==> config.mk <==
export PLATFORM = asap7
export DESIGN_NAME = fifo_wptr_full
export DESIGN_NICKNAME = d
export VERILOG_FILES = /design/src/rtl/fifo_pkg.sv /design/src/rtl/fifo_gray2bin.sv /design/src/rtl/fifo_wptr_full.sv
export SDC_FILE = /design/constraint.sdc
export NUM_CORES = 1
export LEC_CHECK = 0
export ABC_AREA = 1
export BUFFER_PORTS_ARGS = -buffer_cell BUFx2_ASAP7_75t_R
export CAP_MARGIN = 5
export CORE_MARGIN = 1.5
export CORE_UTILIZATION = 55
export CORNER = TC
export DETAILED_ROUTE_END_ITERATION = 6
export PLACE_DENSITY_LB_ADDON = 0.2
export SKIP_CTS_REPAIR_TIMING = 1
export SYNTH_ARGS = -nofsm -noshare
export SYNTH_HDL_FRONTEND = slang
export SYNTH_SLANG_ARGS = --single-unit
==> constraint.sdc <==
# times in ps, capacitances in fF
create_clock -name wclk -period 750 [get_ports wclk]
set_input_delay 150 -clock wclk [delete_from_list [all_inputs] [get_ports wclk]]
set_output_delay 150 -clock wclk [all_outputs]
set_load 2 [all_outputs]
==> src/rtl/fifo_pkg.sv <==
// -----------------------------------------------------------------------------
// fifo_pkg
//   Shared constants and Gray-code helpers for the asynchronous FIFO.
//   FIFO_ADDRSIZE      : default memory address width
//   FIFO_DEPTH         : default number of entries (2**FIFO_ADDRSIZE)
//   FIFO_AFULL_THRESH  : default almost-full occupancy threshold
//   bin2gray/gray2bin  : 32-bit reference conversions; callers truncate
//                        to their pointer width
// -----------------------------------------------------------------------------
package fifo_pkg;

    localparam int FIFO_ADDRSIZE     = 8;
    localparam int FIFO_DEPTH        = 1 << FIFO_ADDRSIZE;
    localparam int FIFO_AFULL_THRESH = FIFO_DEPTH - 4;

    function automatic logic [31:0] bin2gray(input logic [31:0] b);
        return b ^ (b >> 1);
    endfunction

    function automatic logic [31:0] gray2bin(input logic [31:0] g);
        logic [31:0] b;
        b[31] = g[31];
        for (int i = 30; i >= 0; i--) begin
            b[i] = b[i+1] ^ g[i];
        end
        return b;
    endfunction

endpackage

==> src/rtl/fifo_gray2bin.sv <==
// -----------------------------------------------------------------------------
// fifo_gray2bin
//   Combinational Gray-to-binary converter. Each binary bit is the XOR of
//   all Gray bits at or above its position (prefix XOR from the MSB).
//   Ports:
//     gray : in  WIDTH  Gray-coded value
//     bin  : out WIDTH  binary equivalent
// -----------------------------------------------------------------------------
module fifo_gray2bin #(
    parameter int WIDTH = 9
) (
    input  logic [WIDTH-1:0] gray,
    output logic [WIDTH-1:0] bin
);

    for (genvar i = 0; i < WIDTH; i++) begin : g_bit
        assign bin[i] = ^gray[WIDTH-1:i];
    end

endmodule

==> src/rtl/fifo_wptr_full.sv <==
// -----------------------------------------------------------------------------
// fifo_wptr_full
//   Write-domain pointer and status generator for the asynchronous FIFO.
//   Advances a Gray write pointer on accepted writes, drives the memory write
//   address/strobe, and derives full, almost-full, level and sticky overflow
//   from the read pointer already synchronized into wclk.
//   Ports:
//     wclk         : in  1           write-domain clock
//     wrst_n       : in  1           asynchronous active-low reset
//     winc         : in  1           write request from producer
//     wq2_rptr     : in  ADDRSIZE+1  synchronized Gray read pointer
//     wovf_clr     : in  1           clears the sticky overflow flag
//     wptr         : out ADDRSIZE+1  registered Gray write pointer
//     waddr        : out ADDRSIZE    binary memory write address
//     wen          : out 1           memory write strobe (combinational)
//     wfull        : out 1           FIFO full (registered)
//     walmost_full : out 1           occupancy >= AFULL_THRESH (registered)
//     wlevel       : out ADDRSIZE+1  pessimistic occupancy (registered)
//     wovf         : out 1           sticky: write attempted while full
//
//   Handshake: winc acts as valid and ~wfull as ready. A write is accepted
//   (wen = 1, pointer advances) only on an edge where winc = 1 and wfull = 0;
//   winc while full is dropped and sets wovf instead.
// -----------------------------------------------------------------------------
module fifo_wptr_full
    import fifo_pkg::*;
#(
    parameter int ADDRSIZE     = FIFO_ADDRSIZE,
    parameter int AFULL_THRESH = (1 << ADDRSIZE) - 4
) (
    input  logic                wclk,
    input  logic                wrst_n,
    input  logic                winc,
    input  logic [ADDRSIZE:0]   wq2_rptr,
    input  logic                wovf_clr,
    output logic [ADDRSIZE:0]   wptr,
    output logic [ADDRSIZE-1:0] waddr,
    output logic                wen,
    output logic                wfull,
    output logic                walmost_full,
    output logic [ADDRSIZE:0]   wlevel,
    output logic                wovf
);

    // Threshold narrowed to pointer width; its legal range fits in ADDRSIZE+1 bits.
    localparam logic [31:0]       AFULL_32 = AFULL_THRESH;
    localparam logic [ADDRSIZE:0] AFULL_T  = AFULL_32[ADDRSIZE:0];

    logic [ADDRSIZE:0] wbin;
    logic [ADDRSIZE:0] wbnext;
    logic [ADDRSIZE:0] wgnext;
    logic [ADDRSIZE:0] rbin;
    logic [ADDRSIZE:0] lvl_next;
    logic              full_next;

    fifo_gray2bin #(
        .WIDTH (ADDRSIZE + 1)
    ) u_rptr_g2b (
        .gray (wq2_rptr),
        .bin  (rbin)
    );

    assign wen    = winc & ~wfull;
    assign waddr  = wbin[ADDRSIZE-1:0];
    assign wbnext = wbin + {{ADDRSIZE{1'b0}}, wen};
    assign wgnext = (wbnext >> 1) ^ wbnext;

    // Full when the next write pointer is exactly one lap ahead of the read
    // pointer: in Gray code that means the two MSBs differ and the rest match.
    assign full_next = (wgnext == {~wq2_rptr[ADDRSIZE:ADDRSIZE-1],
                                    wq2_rptr[ADDRSIZE-2:0]});

    // Modulo subtraction; the read pointer lags, so this never under-reports.
    assign lvl_next = wbnext - rbin;

    always_ff @(posedge wclk or negedge wrst_n) begin
        if (!wrst_n) begin
            wbin         <= '0;
            wptr         <= '0;
            wfull        <= 1'b0;
            walmost_full <= 1'b0;
            wlevel       <= '0;
            wovf         <= 1'b0;
        end else begin
            wbin         <= wbnext;
            wptr         <= wgnext;
            wfull        <= full_next;
            wlevel       <= lvl_next;
            walmost_full <= (lvl_next >= AFULL_T);
            // A dropped write sets the flag even if a clear arrives with it.
            if (winc && wfull) begin
                wovf <= 1'b1;
            end else if (wovf_clr) begin
                wovf <= 1'b0;
            end
        end
    end

endmodule

* Word-level counts from Yosys, hierarchy flattened
Cells that the tools add are included.
Word-level totals: register bits 30, output and inout bits 30, input bits 13, word-level logic and storage cells 26
Cells by class: eq/ne operators 1, add/sub/neg operators 2, magnitude comparators 1, mux-type cells 2, bitwise gates (word level) 4, reductions and logical operators 10
Operators with widths (number):
- adder 9 x 1 -> 9 bit | 1
- == test 9 bit | 1
- >= comparator 9 x 8 -> 1 bit (second input constant) | 1
- XOR reduction 9 bit | 1
- subtractor 9 bit | 1
- bitwise XOR 8 x 9 -> 9 bit | 1
- XOR reduction 8 bit | 1
- XOR reduction 7 bit | 1
- XOR reduction 6 bit | 1
- XOR reduction 5 bit | 1
- XOR reduction 4 bit | 1
- XOR reduction 3 bit | 1
- 2-to-1 mux 1 bit | 2
- inverter 2 bit | 1
- nonzero test 2 bit | 1
- XOR reduction 2 bit | 1
- bitwise AND 1 bit | 1
- logical AND 1 bit | 1
- inverter 1 bit | 1

* Depth between registers and ports, before layout
Gate-level depths: netlist of run 1.
depth after elaboration 5, gate-level depth with buffers 16, gate-level depth less buffers 15

* Modules after synthesis
A second synthesis of run 1 with hierarchy kept.
Unflattened totals: cells, all modules 285, area, all modules 37.339 µm²
By module, submodules not included:
- fifo_wptr_full | area each 32.266 µm², instances 1, cells each 240, sequential area each 10.993 µm²
- fifo_gray2bin | area each 5.074 µm², instances 1, cells each 45, sequential area each 0.000 µm²

* Least setup slack after synthesis of run 1
No wires, ideal clock.
path kind input to register, start point in wq2_rptr[8], end point reg walmost_full, stages on the path 14, slack 255.6 ps, path buffers 0, library setup time 23.3 ps, data required time 726.7 ps, data arrival time 471.1 ps, cells stage by stage XNOR2x2 -> NAND2x1 -> AOI21x1 -> NOR2x1 -> XOR2x2 -> NAND2x1 -> FAx1 -> INVx1 -> OAI21x1 -> OAI21x1 -> AOI21x1 -> XOR2x2 -> NAND3x1 -> OAI21x1
Between the ends: cells in the longest elaborated chain, start to end 3, elaborated cells on any way between the ends 10, classes of those cells add/sub (1); order compare (1); reduce/logical (8)
RTL lines:
- start, declared | line fifo_wptr_full.sv:34 | input logic [ADDRSIZE:0] wq2_rptr,
- XOR reduction 9 bit (tied with other cells) | line fifo_gray2bin.sv:17 | assign bin[i] = ^gray[WIDTH-1:i];
- subtractor 9 bit (*) | line fifo_wptr_full.sv:74 | assign lvl_next = wbnext - rbin;
- net lvl_next[6] | line fifo_wptr_full.sv:53 | logic [ADDRSIZE:0] lvl_next;
- >= comparator 9 x 8 -> 1 bit (*) | line fifo_wptr_full.sv:89 | walmost_full <= (lvl_next >= AFULL_T);
- end signal, assigned | line fifo_wptr_full.sv:89
- end, declared | line fifo_wptr_full.sv:40 | output logic walmost_full,
Mark *: on every way through the listed nets, which the timed path passes. The rest lies on a longest branch. A chain may end at the register's enable or synchronous reset.

* Worst setup path after layout of run 1
start point in wq2_rptr[7], end point reg walmost_full
The elaborated chain is that of the path after synthesis.

==> results of run 1 <==
-- worst max-delay path: cells and delay by family --
family                     cells  cell delay (ps)
buffers and inverters          2               50
xor gates and xnor gates       3              123
AOI/OAI and AO/OA              5               76
adders and majority gates      1               37
and+or+nand+nor                4               80
-- final cells by class --
| type | instances | area (µm²) |
|---|---|---|
| inverters | 53 | 2.39 |
| repair buffers | 42 | 3.06 |
| fillers | 361 | 20.4 |
| flip-flops and latches | 29 | 11.0 |
| well taps | 58 | 1.69 |
| multi-input cells | 183 | 22.8 |
| tie cells | 29 | 1.27 |
| clock buffers | 8 | 0.846 |
-- cells in the final DEF, fill, tap and decap left out, types with 2 or more instances in the layout --
master and count:
OAI21x1 20, OA21x2 2, AOI21x1 18, NOR3x1 3
NAND2x1 28, XOR2x2 44, AO21x1 4, NOR2x1 25
NAND2x2 5, AND2x2 3, INVx2 3, NAND3x1 5
OR2x2 2, NOR2x2 7, BUFx10 2, XNOR2x2 9
INVx1 49, TIEHIx1 29, BUFx2 48, DFFASRHQNx1 29
-- final timing paths --
kind | start | end | slack (ps) | cells after the start
worst max register to register | wfull | walmost_full | 345 | 13
max in group asynchronous | wrst_n | wlevel[1] | 601 | 1
worst max-delay path | wq2_rptr[7] | walmost_full | 263 | 15
worst min register to register | wovf | wovf | 68 | 2
worst min-delay path | wovf | wovf | 68 | 2
min in group asynchronous | wrst_n | wbin[7] | 116 | 1
-- report_power, final --
group          switching, mW  internal, mW  total (mW)  leakage [nW]
registers             0.0134        0.0800      0.0934          5.18
clock network         0.0156        0.0192      0.0348          1.02
logic                  0.163         0.131       0.294          20.5
total                  0.192         0.230       0.422          26.7
-- state kept, by name, indices dropped and copies added, names as in the netlist --
name / flops
wptr: 8
wlevel: 9
wfull: 1
wovf: 1
wbin: 9
walmost_full: 1
-- routing by layer --
layer	up-vias	routed length (µm)	track usage
M7	-	0	0
M6	0	0	0
M5	0	26	0.0248
M4	22	39	0.0133
M3	94	313	0.135
M2	1240	249	0.143
M1	924	-	-
-- logic make-up after synthesis --
logic type               after synthesis  synth area share
buffers and inverters                 54            0.0697
XOR/XNOR                              54             0.238
adder cells (fa/ha/maj)                2           0.00921
AND/OR/NAND/NOR                       82             0.239
other                                  1           0.00120
flip-flops                            29             0.302
AO/OA/AOI/OAI                         45             0.141
==> summary.txt, run 1 <==
Outcome
  • Status: finished clean

CTS
  • Clk Latency, worst-skew pair: 50 ps
  • Clock sink total: 29
  • H-tree Lvls: 2
  • CTS tree: built
  • CTS Buffer Depth: 2
  • Num CTS Buffers: 5
  • Clock Root Buffer: BUFx2
  • Clock transition at path regs: around 28 ps

Worst setup path
  • Worst-path fanout max: 7
  • Setup CP Type: primary input to flop
  • Startpoint types: primary input
  • WP data arrival: 519 ps
  • CP max stage delay: between 40 and 50 ps
  • CP Capture Type: flop
  • Cell mode on critical path: OAI21x1
  • Crit-path cells: BUFx2 > XNOR2x2 > NAND2x1 > AOI21x1 > NOR2x1 > XOR2x2 > NAND2x1 > FAx1 > INVx1 > OAI21x1 > OAI21x1 > AOI21x1 > XOR2x2 > NAND3x1 > OAI21x1
  • Worst EP required: 781 ps
  • CP max stage cell: XNOR2x2

Global route
  • Vias in the first global route: 2221
  • Largest net degree at the start of global routing: 30
  • First-pass GRT wire length: 1.03 mm
  • Global Route Usage Sum: 0.0654
  • Total grt overflow: 0

Timing
  • Final setup margin: 263 ps
  • Setup_tns: 0 ps
  • Setup violators final: 0
  • Final Hold Slack: a little under 70 ps
  • Final period util: 0.650
  • Final Hold Fails: 0
  • Fin crit period: 487 ps
  • Max Freq: 2050 MHz
  • RSZ-0062 raised after global routing: false
  • Slew HR: 0.589
  • Clock Skew: 4.75 ps
  • Pins Over Slew Limit: 0
  • Worst slew pin tran: 131 ps

Layout
  • Final core occ: 0.679
  • Nets: 357
  • Layout area overhead: 18.3%
  • Share of post-route cells with drive strength above 1: 0.372
  • Post-Layout Cell Count: around 400
  • Final Cell Area: 43.1 µm²
  • ANT cells: 0

Routing
  • DRT iter0 DRCs: 36
  • Via count: about 2300
  • Post-route ant nets: 0
  • Initial DRT Pass Iterations: 2
  • DR DRC count: 0
  • DR WL/cell: 1.56 µm
  • Routed wire length: 628 µm
  • Avg Vias per Cell: 5.67

Logic synthesis
  • Cell Area, Synth: approximately 36 µm²
  • Count leader, synth: INVx1
  • Synth cell count leaders: INVx1, XOR2x2, DFFASRHQNx1, NAND2x1, NOR2x1
  • Syn Area/Cell: 0.136 µm²
  • Yosys top cell area share: 0.302
  • Ys flop type: DFFASRHQNx1
  • Post-Synthesis Cells: about 270
  • Seq/Total Area, Yosys: 0.302
  • Synth area leader: DFFASRHQNx1
  • Unique masters post-synth: 28
  • Synthesis Warnings: 1
  • Register bit count reported by yosys: 29
  • Synth async-reset ratio: 1.00
  • Top cells by area, synth: DFFASRHQNx1, XOR2x2, NAND2x1

Die
  • Total Die Area: 124 µm²
  • Core footprint: 63.4 µm²
  • Starting Density: 0.574
  • IO Count: 43
  • Die Span X: 11.1 µm
  • DIE HEIGHT: 11.1 µm
  • Row Count: 29

Power and ir drop
  • Tot Pwr: between 0.4 and 0.5 mW
  • P_leak: 26.7 nW
  • Power Density: 9800 mW/mm²
  • Max rail drop VDD: 0.00207 V

Place
  • Final Wtd Congestion: 0.511
  • DP Area: roughly 42 µm²
  • # port buffers: 42
  • Inst Count DP: 394
  • Post-DP HPWL: approximately 550 µm
  • DP Worst Slack: 208 ps

Flow run
  • Maxcap violations: 0

Min path
  • Hold Path Class: flop to flop
(Power assumes the default switching activity.)
==> inputs of run 2 (changes only) <==
==> constraint.sdc (replaced) <==
# times in ps, capacitances in fF
create_clock -name wclk -period 500 [get_ports wclk]
set_input_delay 100 -clock wclk [delete_from_list [all_inputs] [get_ports wclk]]
set_output_delay 100 -clock wclk [all_outputs]
set_load 2 [all_outputs]
==> summary.txt, run 2 (same netlist as run 1, synthesis figures left out) <==
Timing
  • Clock Skew: 4.64 ps
  • Slew HR: 0.593
  • Final Hold Fails: 0
  • Max Freq: 2400 MHz
  • Final period util: 0.834
  • Worst slew pin tran: 130 ps
  • Fin crit period: between 400 and 500 ps
  • Setup_tns: 0 ps
  • RSZ-0062 raised after global routing: false
  • Setup violators final: 0
  • Pins Over Slew Limit: 0

Worst setup path
  • Worst-path fanout max: 7
  • Crit-path cells: BUFx2 > XNOR2x2 > NAND2x1 > AOI21x1 > NOR2x1 > XOR2x2 > NAND2x1 > FAx1 > INVx1 > OAI21x1 > OAI21x1 > AOI21x1 > XOR2x2 > NAND3x1 > OAI21x1
  • CP max stage delay: 49 ps
  • Worst EP required: between 500 and 600 ps
  • WP data arrival: 448 ps
  • Startpoint types: primary input
  • Setup CP Type: primary input to flop
  • CP Capture Type: flop
  • CP Launch Point: wq2_rptr[7]
  • Worst reg2reg path startpoint: wbin[2]
  • Cell mode on critical path: OAI21x1
  • CP max stage cell: XNOR2x2

Routing
  • DR WL/cell: 1.52 µm
  • Avg Vias per Cell: 5.69
  • Routed wire length: 612 µm
  • Post-route ant nets: 0
  • Via count: 2293
  • Initial DRT Pass Iterations: 3
  • DRT iter0 DRCs: 18
  • DR DRC count: 0

Power and ir drop
  • Tot Pwr: 0.640 mW
  • P_leak: between 20 and 30 nW
  • Comb power frac: 0.695
  • Power Density: 14800 mW/mm²
  • Psw: just under 0.3 mW
  • Switching portion of total power: 0.454
  • Max rail drop VDD: 0.00284 V
  • Clock group share of total power: 0.086
  • Sequential fraction of design power: 0.219
  • Internal cell power: 0.350 mW

Min path
  • Hold Path Class: primary input to async pin

Flow run
  • Maxcap violations: 0

CTS
  • Num CTS Buffers: 5
  • CTS Buffer Depth: 2
  • Clock Root Buffer: BUFx2
  • Clock transition at path regs: between 20 and 30 ps
  • Clk Latency, worst-skew pair: 50 ps
  • Clock sink total: 29
  • H-tree Lvls: 2
  • CTS tree: built

Place
  • Final Wtd Congestion: 0.507
  • Post-DP HPWL: 546 µm
  • # port buffers: between 40 and 50

Global route
  • First-pass GRT wire length: approximately 1.0 mm
  • Global Route Usage Sum: 0.0637
  • Total grt overflow: 0
  • Vias in the first global route: 2152
  • Largest net degree at the start of global routing: 30

Die
  • Row Count: 29
  • Total Die Area: roughly 120 µm²
  • IO Count: 43
  • Core footprint: roughly 63 µm²
  • DIE HEIGHT: 11.1 µm
  • Starting Density: 0.574
  • Die Span X: 11.1 µm

Layout
  • Biggest regs: wbin (9), wlevel (9), wptr (8)
  • Share of post-route cells with drive strength above 1: 0.374
  • ANT cells: 0
  • Commonest non-fill, non-tap cell in the layout: INVx1
  • Layout area overhead: 18.8%
  • Nets: 358
  • Most frequent cells in the layout: INVx1, BUFx2, XOR2x2

Outcome
  • Status: finished clean
-- run 2: cell types whose count changed in the layout (fill, tap and decap cells not counted) --
cell and change:
BUFx10 -1, BUFx8 +2, BUFx2 -1, BUFx3 +1
-- run 2: through the flow --
stage,utilization,worst slack [ps],cell area [µm²],instances,hold slack (ps)
after floorplan,-,55.6,37.6,295,75.5
after global placement,0.667,34.0,42.3,395,69.3
after detailed placement,0.667,25.3,42.3,395,69.0
after CTS,0.682,81.7,43.2,403,67.1
after global routing,0.682,68.9,43.2,403,65.3
final,0.682,83.1,43.2,403,65.8
-- run 2: layer usage --
layer	up-vias	track usage	routed length, µm
M7	-	0	0
M6	0	0	0
M2	1237	0.149	246
M1	926	-	-
M4	23	0.0143	48
M5	0	0.0208	20
M3	107	0.125	296
-- run 2: path summary, 6_finish.rpt --
kind,slack (ps),to,depth (start not counted)
max reg2reg,102,walmost_full,14
min in group wclk,68,wovf,2
max in group asynchronous,401,wlevel[2],1
min,66,wbin[8],1
max,83,walmost_full,15
min reg2reg,68,wovf,2
-- run 2: final cells by class --
type                            instances  area (µm²)
Tap cell                               58        1.69
Multi-Input combinational cell        183        22.8
Tie cell                               29        1.27
Fill cell                             397        20.2
Clock buffer                            8       0.919
Sequential cell                        29        11.0
Timing Repair Buffer                   43        3.15
Inverter                               53        2.39
-- run 2: power by group through the flow --
stage,Sequential (mW),Combinational (mW),Clock [mW]
3_3_place_gp,0.142,0.445,0
6_report,0.140,0.445,0.0550
4_1_cts,0.140,0.449,0.0552
5_1_grt,0.142,0.468,0.0578
3_5_place_dp,0.143,0.448,0
2_1_floorplan,0.141,0.373,0
-- run 2: worst max-delay path: cells and delay by family --
family / cells / cell delay (ps)
xor gates and xnor gates: 3 / 122
and+or+nand+nor: 4 / 78
AOI/OAI and AO/OA: 5 / 74
buffers and inverters: 2 / 45
adders and majority gates: 1 / 28
==> inputs of run 3 (changes only) <==
==> constraint.sdc (replaced) <==
# times in ps, capacitances in fF
create_clock -name wclk -period 410 [get_ports wclk]
set_input_delay 82 -clock wclk [delete_from_list [all_inputs] [get_ports wclk]]
set_output_delay 82 -clock wclk [all_outputs]
set_load 2 [all_outputs]
==> summary.txt, run 3 (same netlist as run 1, synthesis figures left out) <==
Routing
  • Via count: 2502
  • DR WL M3: roughly 350 µm
  • Routed M4 length: 39 µm
  • Post-route ant nets: 0
  • DR WL/cell: 1.48 µm
  • DRT iter0 DRCs: 14
  • M2 wire length: 256 µm
  • Avg Vias per Cell: 5.57
  • Initial DRT Pass Iterations: 2
  • Routed wire length: between 600 and 700 µm
  • DR DRC count: 0

Timing
  • Setup violators final: 0
  • Max Freq: 2540 MHz
  • Setup_tns: 0 ps
  • Final Hold Slack: around 46 ps
  • Final period util: 0.961
  • RSZ-0062 raised after global routing: false
  • Clock Skew: 4.22 ps
  • Worst slew pin tran: approximately 130 ps
  • Final Hold Fails: 0
  • Fin crit period: 394 ps
  • Slew HR: 0.581
  • Pins Over Slew Limit: 0

Die
  • Row Count: 29
  • IO Count: between 40 and 50
  • Starting Density: 0.574
  • Total Die Area: ~120 µm²
  • DIE HEIGHT: 11.1 µm
  • Die Span X: between 10 and 15 µm
  • Core footprint: between 60 and 70 µm²

Outcome
  • Status: finished clean

CTS
  • CTS tree: built
  • CTS Buffer Depth: 2
  • Clock transition at path regs: 29 ps
  • Num CTS Buffers: 5
  • Clock sink total: 29
  • H-tree Lvls: 2
  • Clock Root Buffer: BUFx2
  • Clk Latency, worst-skew pair: 49 ps

Place
  • Post-DP HPWL: 594 µm
  • # port buffers: 42
  • Inst Count DP: 441
  • DP Area: 46.6 µm²
  • Final Wtd Congestion: about 0.51

Layout
  • Biggest regs: wbin (9), wlevel (9), wptr (8)
  • Final Cell Area: 47.4 µm²
  • Layout area overhead: 30.3%
  • Fillers: 352
  • Post-Layout Cell Count: about 450
  • Nets: 404
  • Share of post-route cells with drive strength above 1: 0.450
  • Most frequent cells in the layout: INVx1, BUFx2, XOR2x2, BUFx3
  • Commonest non-fill, non-tap cell in the layout: INVx1
  • ANT cells: 0

Global route
  • Global Route Usage Sum: 0.0693
  • Vias in the first global route: 2426
  • Largest net degree at the start of global routing: 30
  • First-pass GRT wire length: 1.11 mm
  • Total grt overflow: 0

Power and ir drop
  • Power Density: 17500 mW/mm²
  • Max rail drop VDD: between 0.004 and 0.005 V
  • P_leak: 32.4 nW
  • Tot Pwr: 0.830 mW

Worst setup path
  • Startpoint types: flop
  • CP Launch Point: wfull
  • Worst reg2reg path startpoint: wfull
  • WP data arrival: roughly 430 ps
  • Setup CP Type: flop to flop
  • Worst EP required: 441 ps
  • CP Capture Type: flop
  • Worst-path fanout max: 6

Min path
  • Hold Path Class: primary input to async pin

Flow run
  • Maxcap violations: 0
[run 3: cell count changes in the layout (fill, tap and decap cells not counted)]
cell / before / now
BUFx3: 1 / 44
BUFx6f: 0 / 3
BUFx8: 2 / 0
BUFx10: 1 / 2
BUFx2: 47 / 48
NAND2x1: 28 / 27
NAND2x2: 5 / 6
[run 3: final cells by class]
class / instances / area (µm²) / area share
multi-input cells: 183 / 22.9 / 0.482
flip-flops and latches: 29 / 11.0 / 0.232
repair buffers: 89 / 7.35 / 0.155
inverters: 53 / 2.39 / 0.0504
well taps: 58 / 1.69 / 0.0357
tie cells: 29 / 1.27 / 0.0268
clock buffers: 8 / 0.846 / 0.0178
[run 3: final timing paths]
check	end	slack [ps]	cells past startpoint
setup / recovery	walmost_full	16	13
hold / removal	wbin[8]	46	1
setup reg to reg	walmost_full	16	13
hold reg to reg	wovf	69	2
max in group asynchronous	wptr[0]	328	1
min in group wclk	wovf	53	3
[run 3: report_power, final]
group / switching [mW] / internal (mW) / total, mW
logic: 0.311 / 0.285 / 0.596
clock network: 0.0285 / 0.0351 / 0.0636
registers: 0.0247 / 0.146 / 0.171
[run 3: stage by stage]
| stage | setup slack, ps | util |
|---|---|---|
| 2_1_floorplan | -11.4 | - |
| 3_3_place_gp | -11.4 | 0.734 |
| 3_5_place_dp | -24.7 | 0.734 |
| 4_1_cts | 17.3 | 0.748 |
| 5_1_grt | 2.32 | 0.748 |
| 6_report | 16.2 | 0.748 |
[run 3: worst max-delay path, cell delays in order (launching register included)]
cell and delay, ps:
DFFASRHQNx1 86, NAND2x2 28, NOR2x2 25, AOI21x1 28
NOR2x2 20, INVx2 23, AOI21x1 18, NOR2x1 23
NOR2x1 21, NAND3x1 24, AOI21x1 16, NOR2x1 13
XOR2x2 32, OAI21x1 14
[run 3: per-layer routing]
layer / vias to the layer above / track usage / part of all wire
M1: 1019 / - / -
M2: 1351 / 0.148 / 0.38
M3: 103 / 0.151 / 0.52
M4: 29 / 0.0133 / 0.059
M5: 0 / 0.0198 / 0.032
M6: 0 / 0 / 0
M7: - / 0 / 0
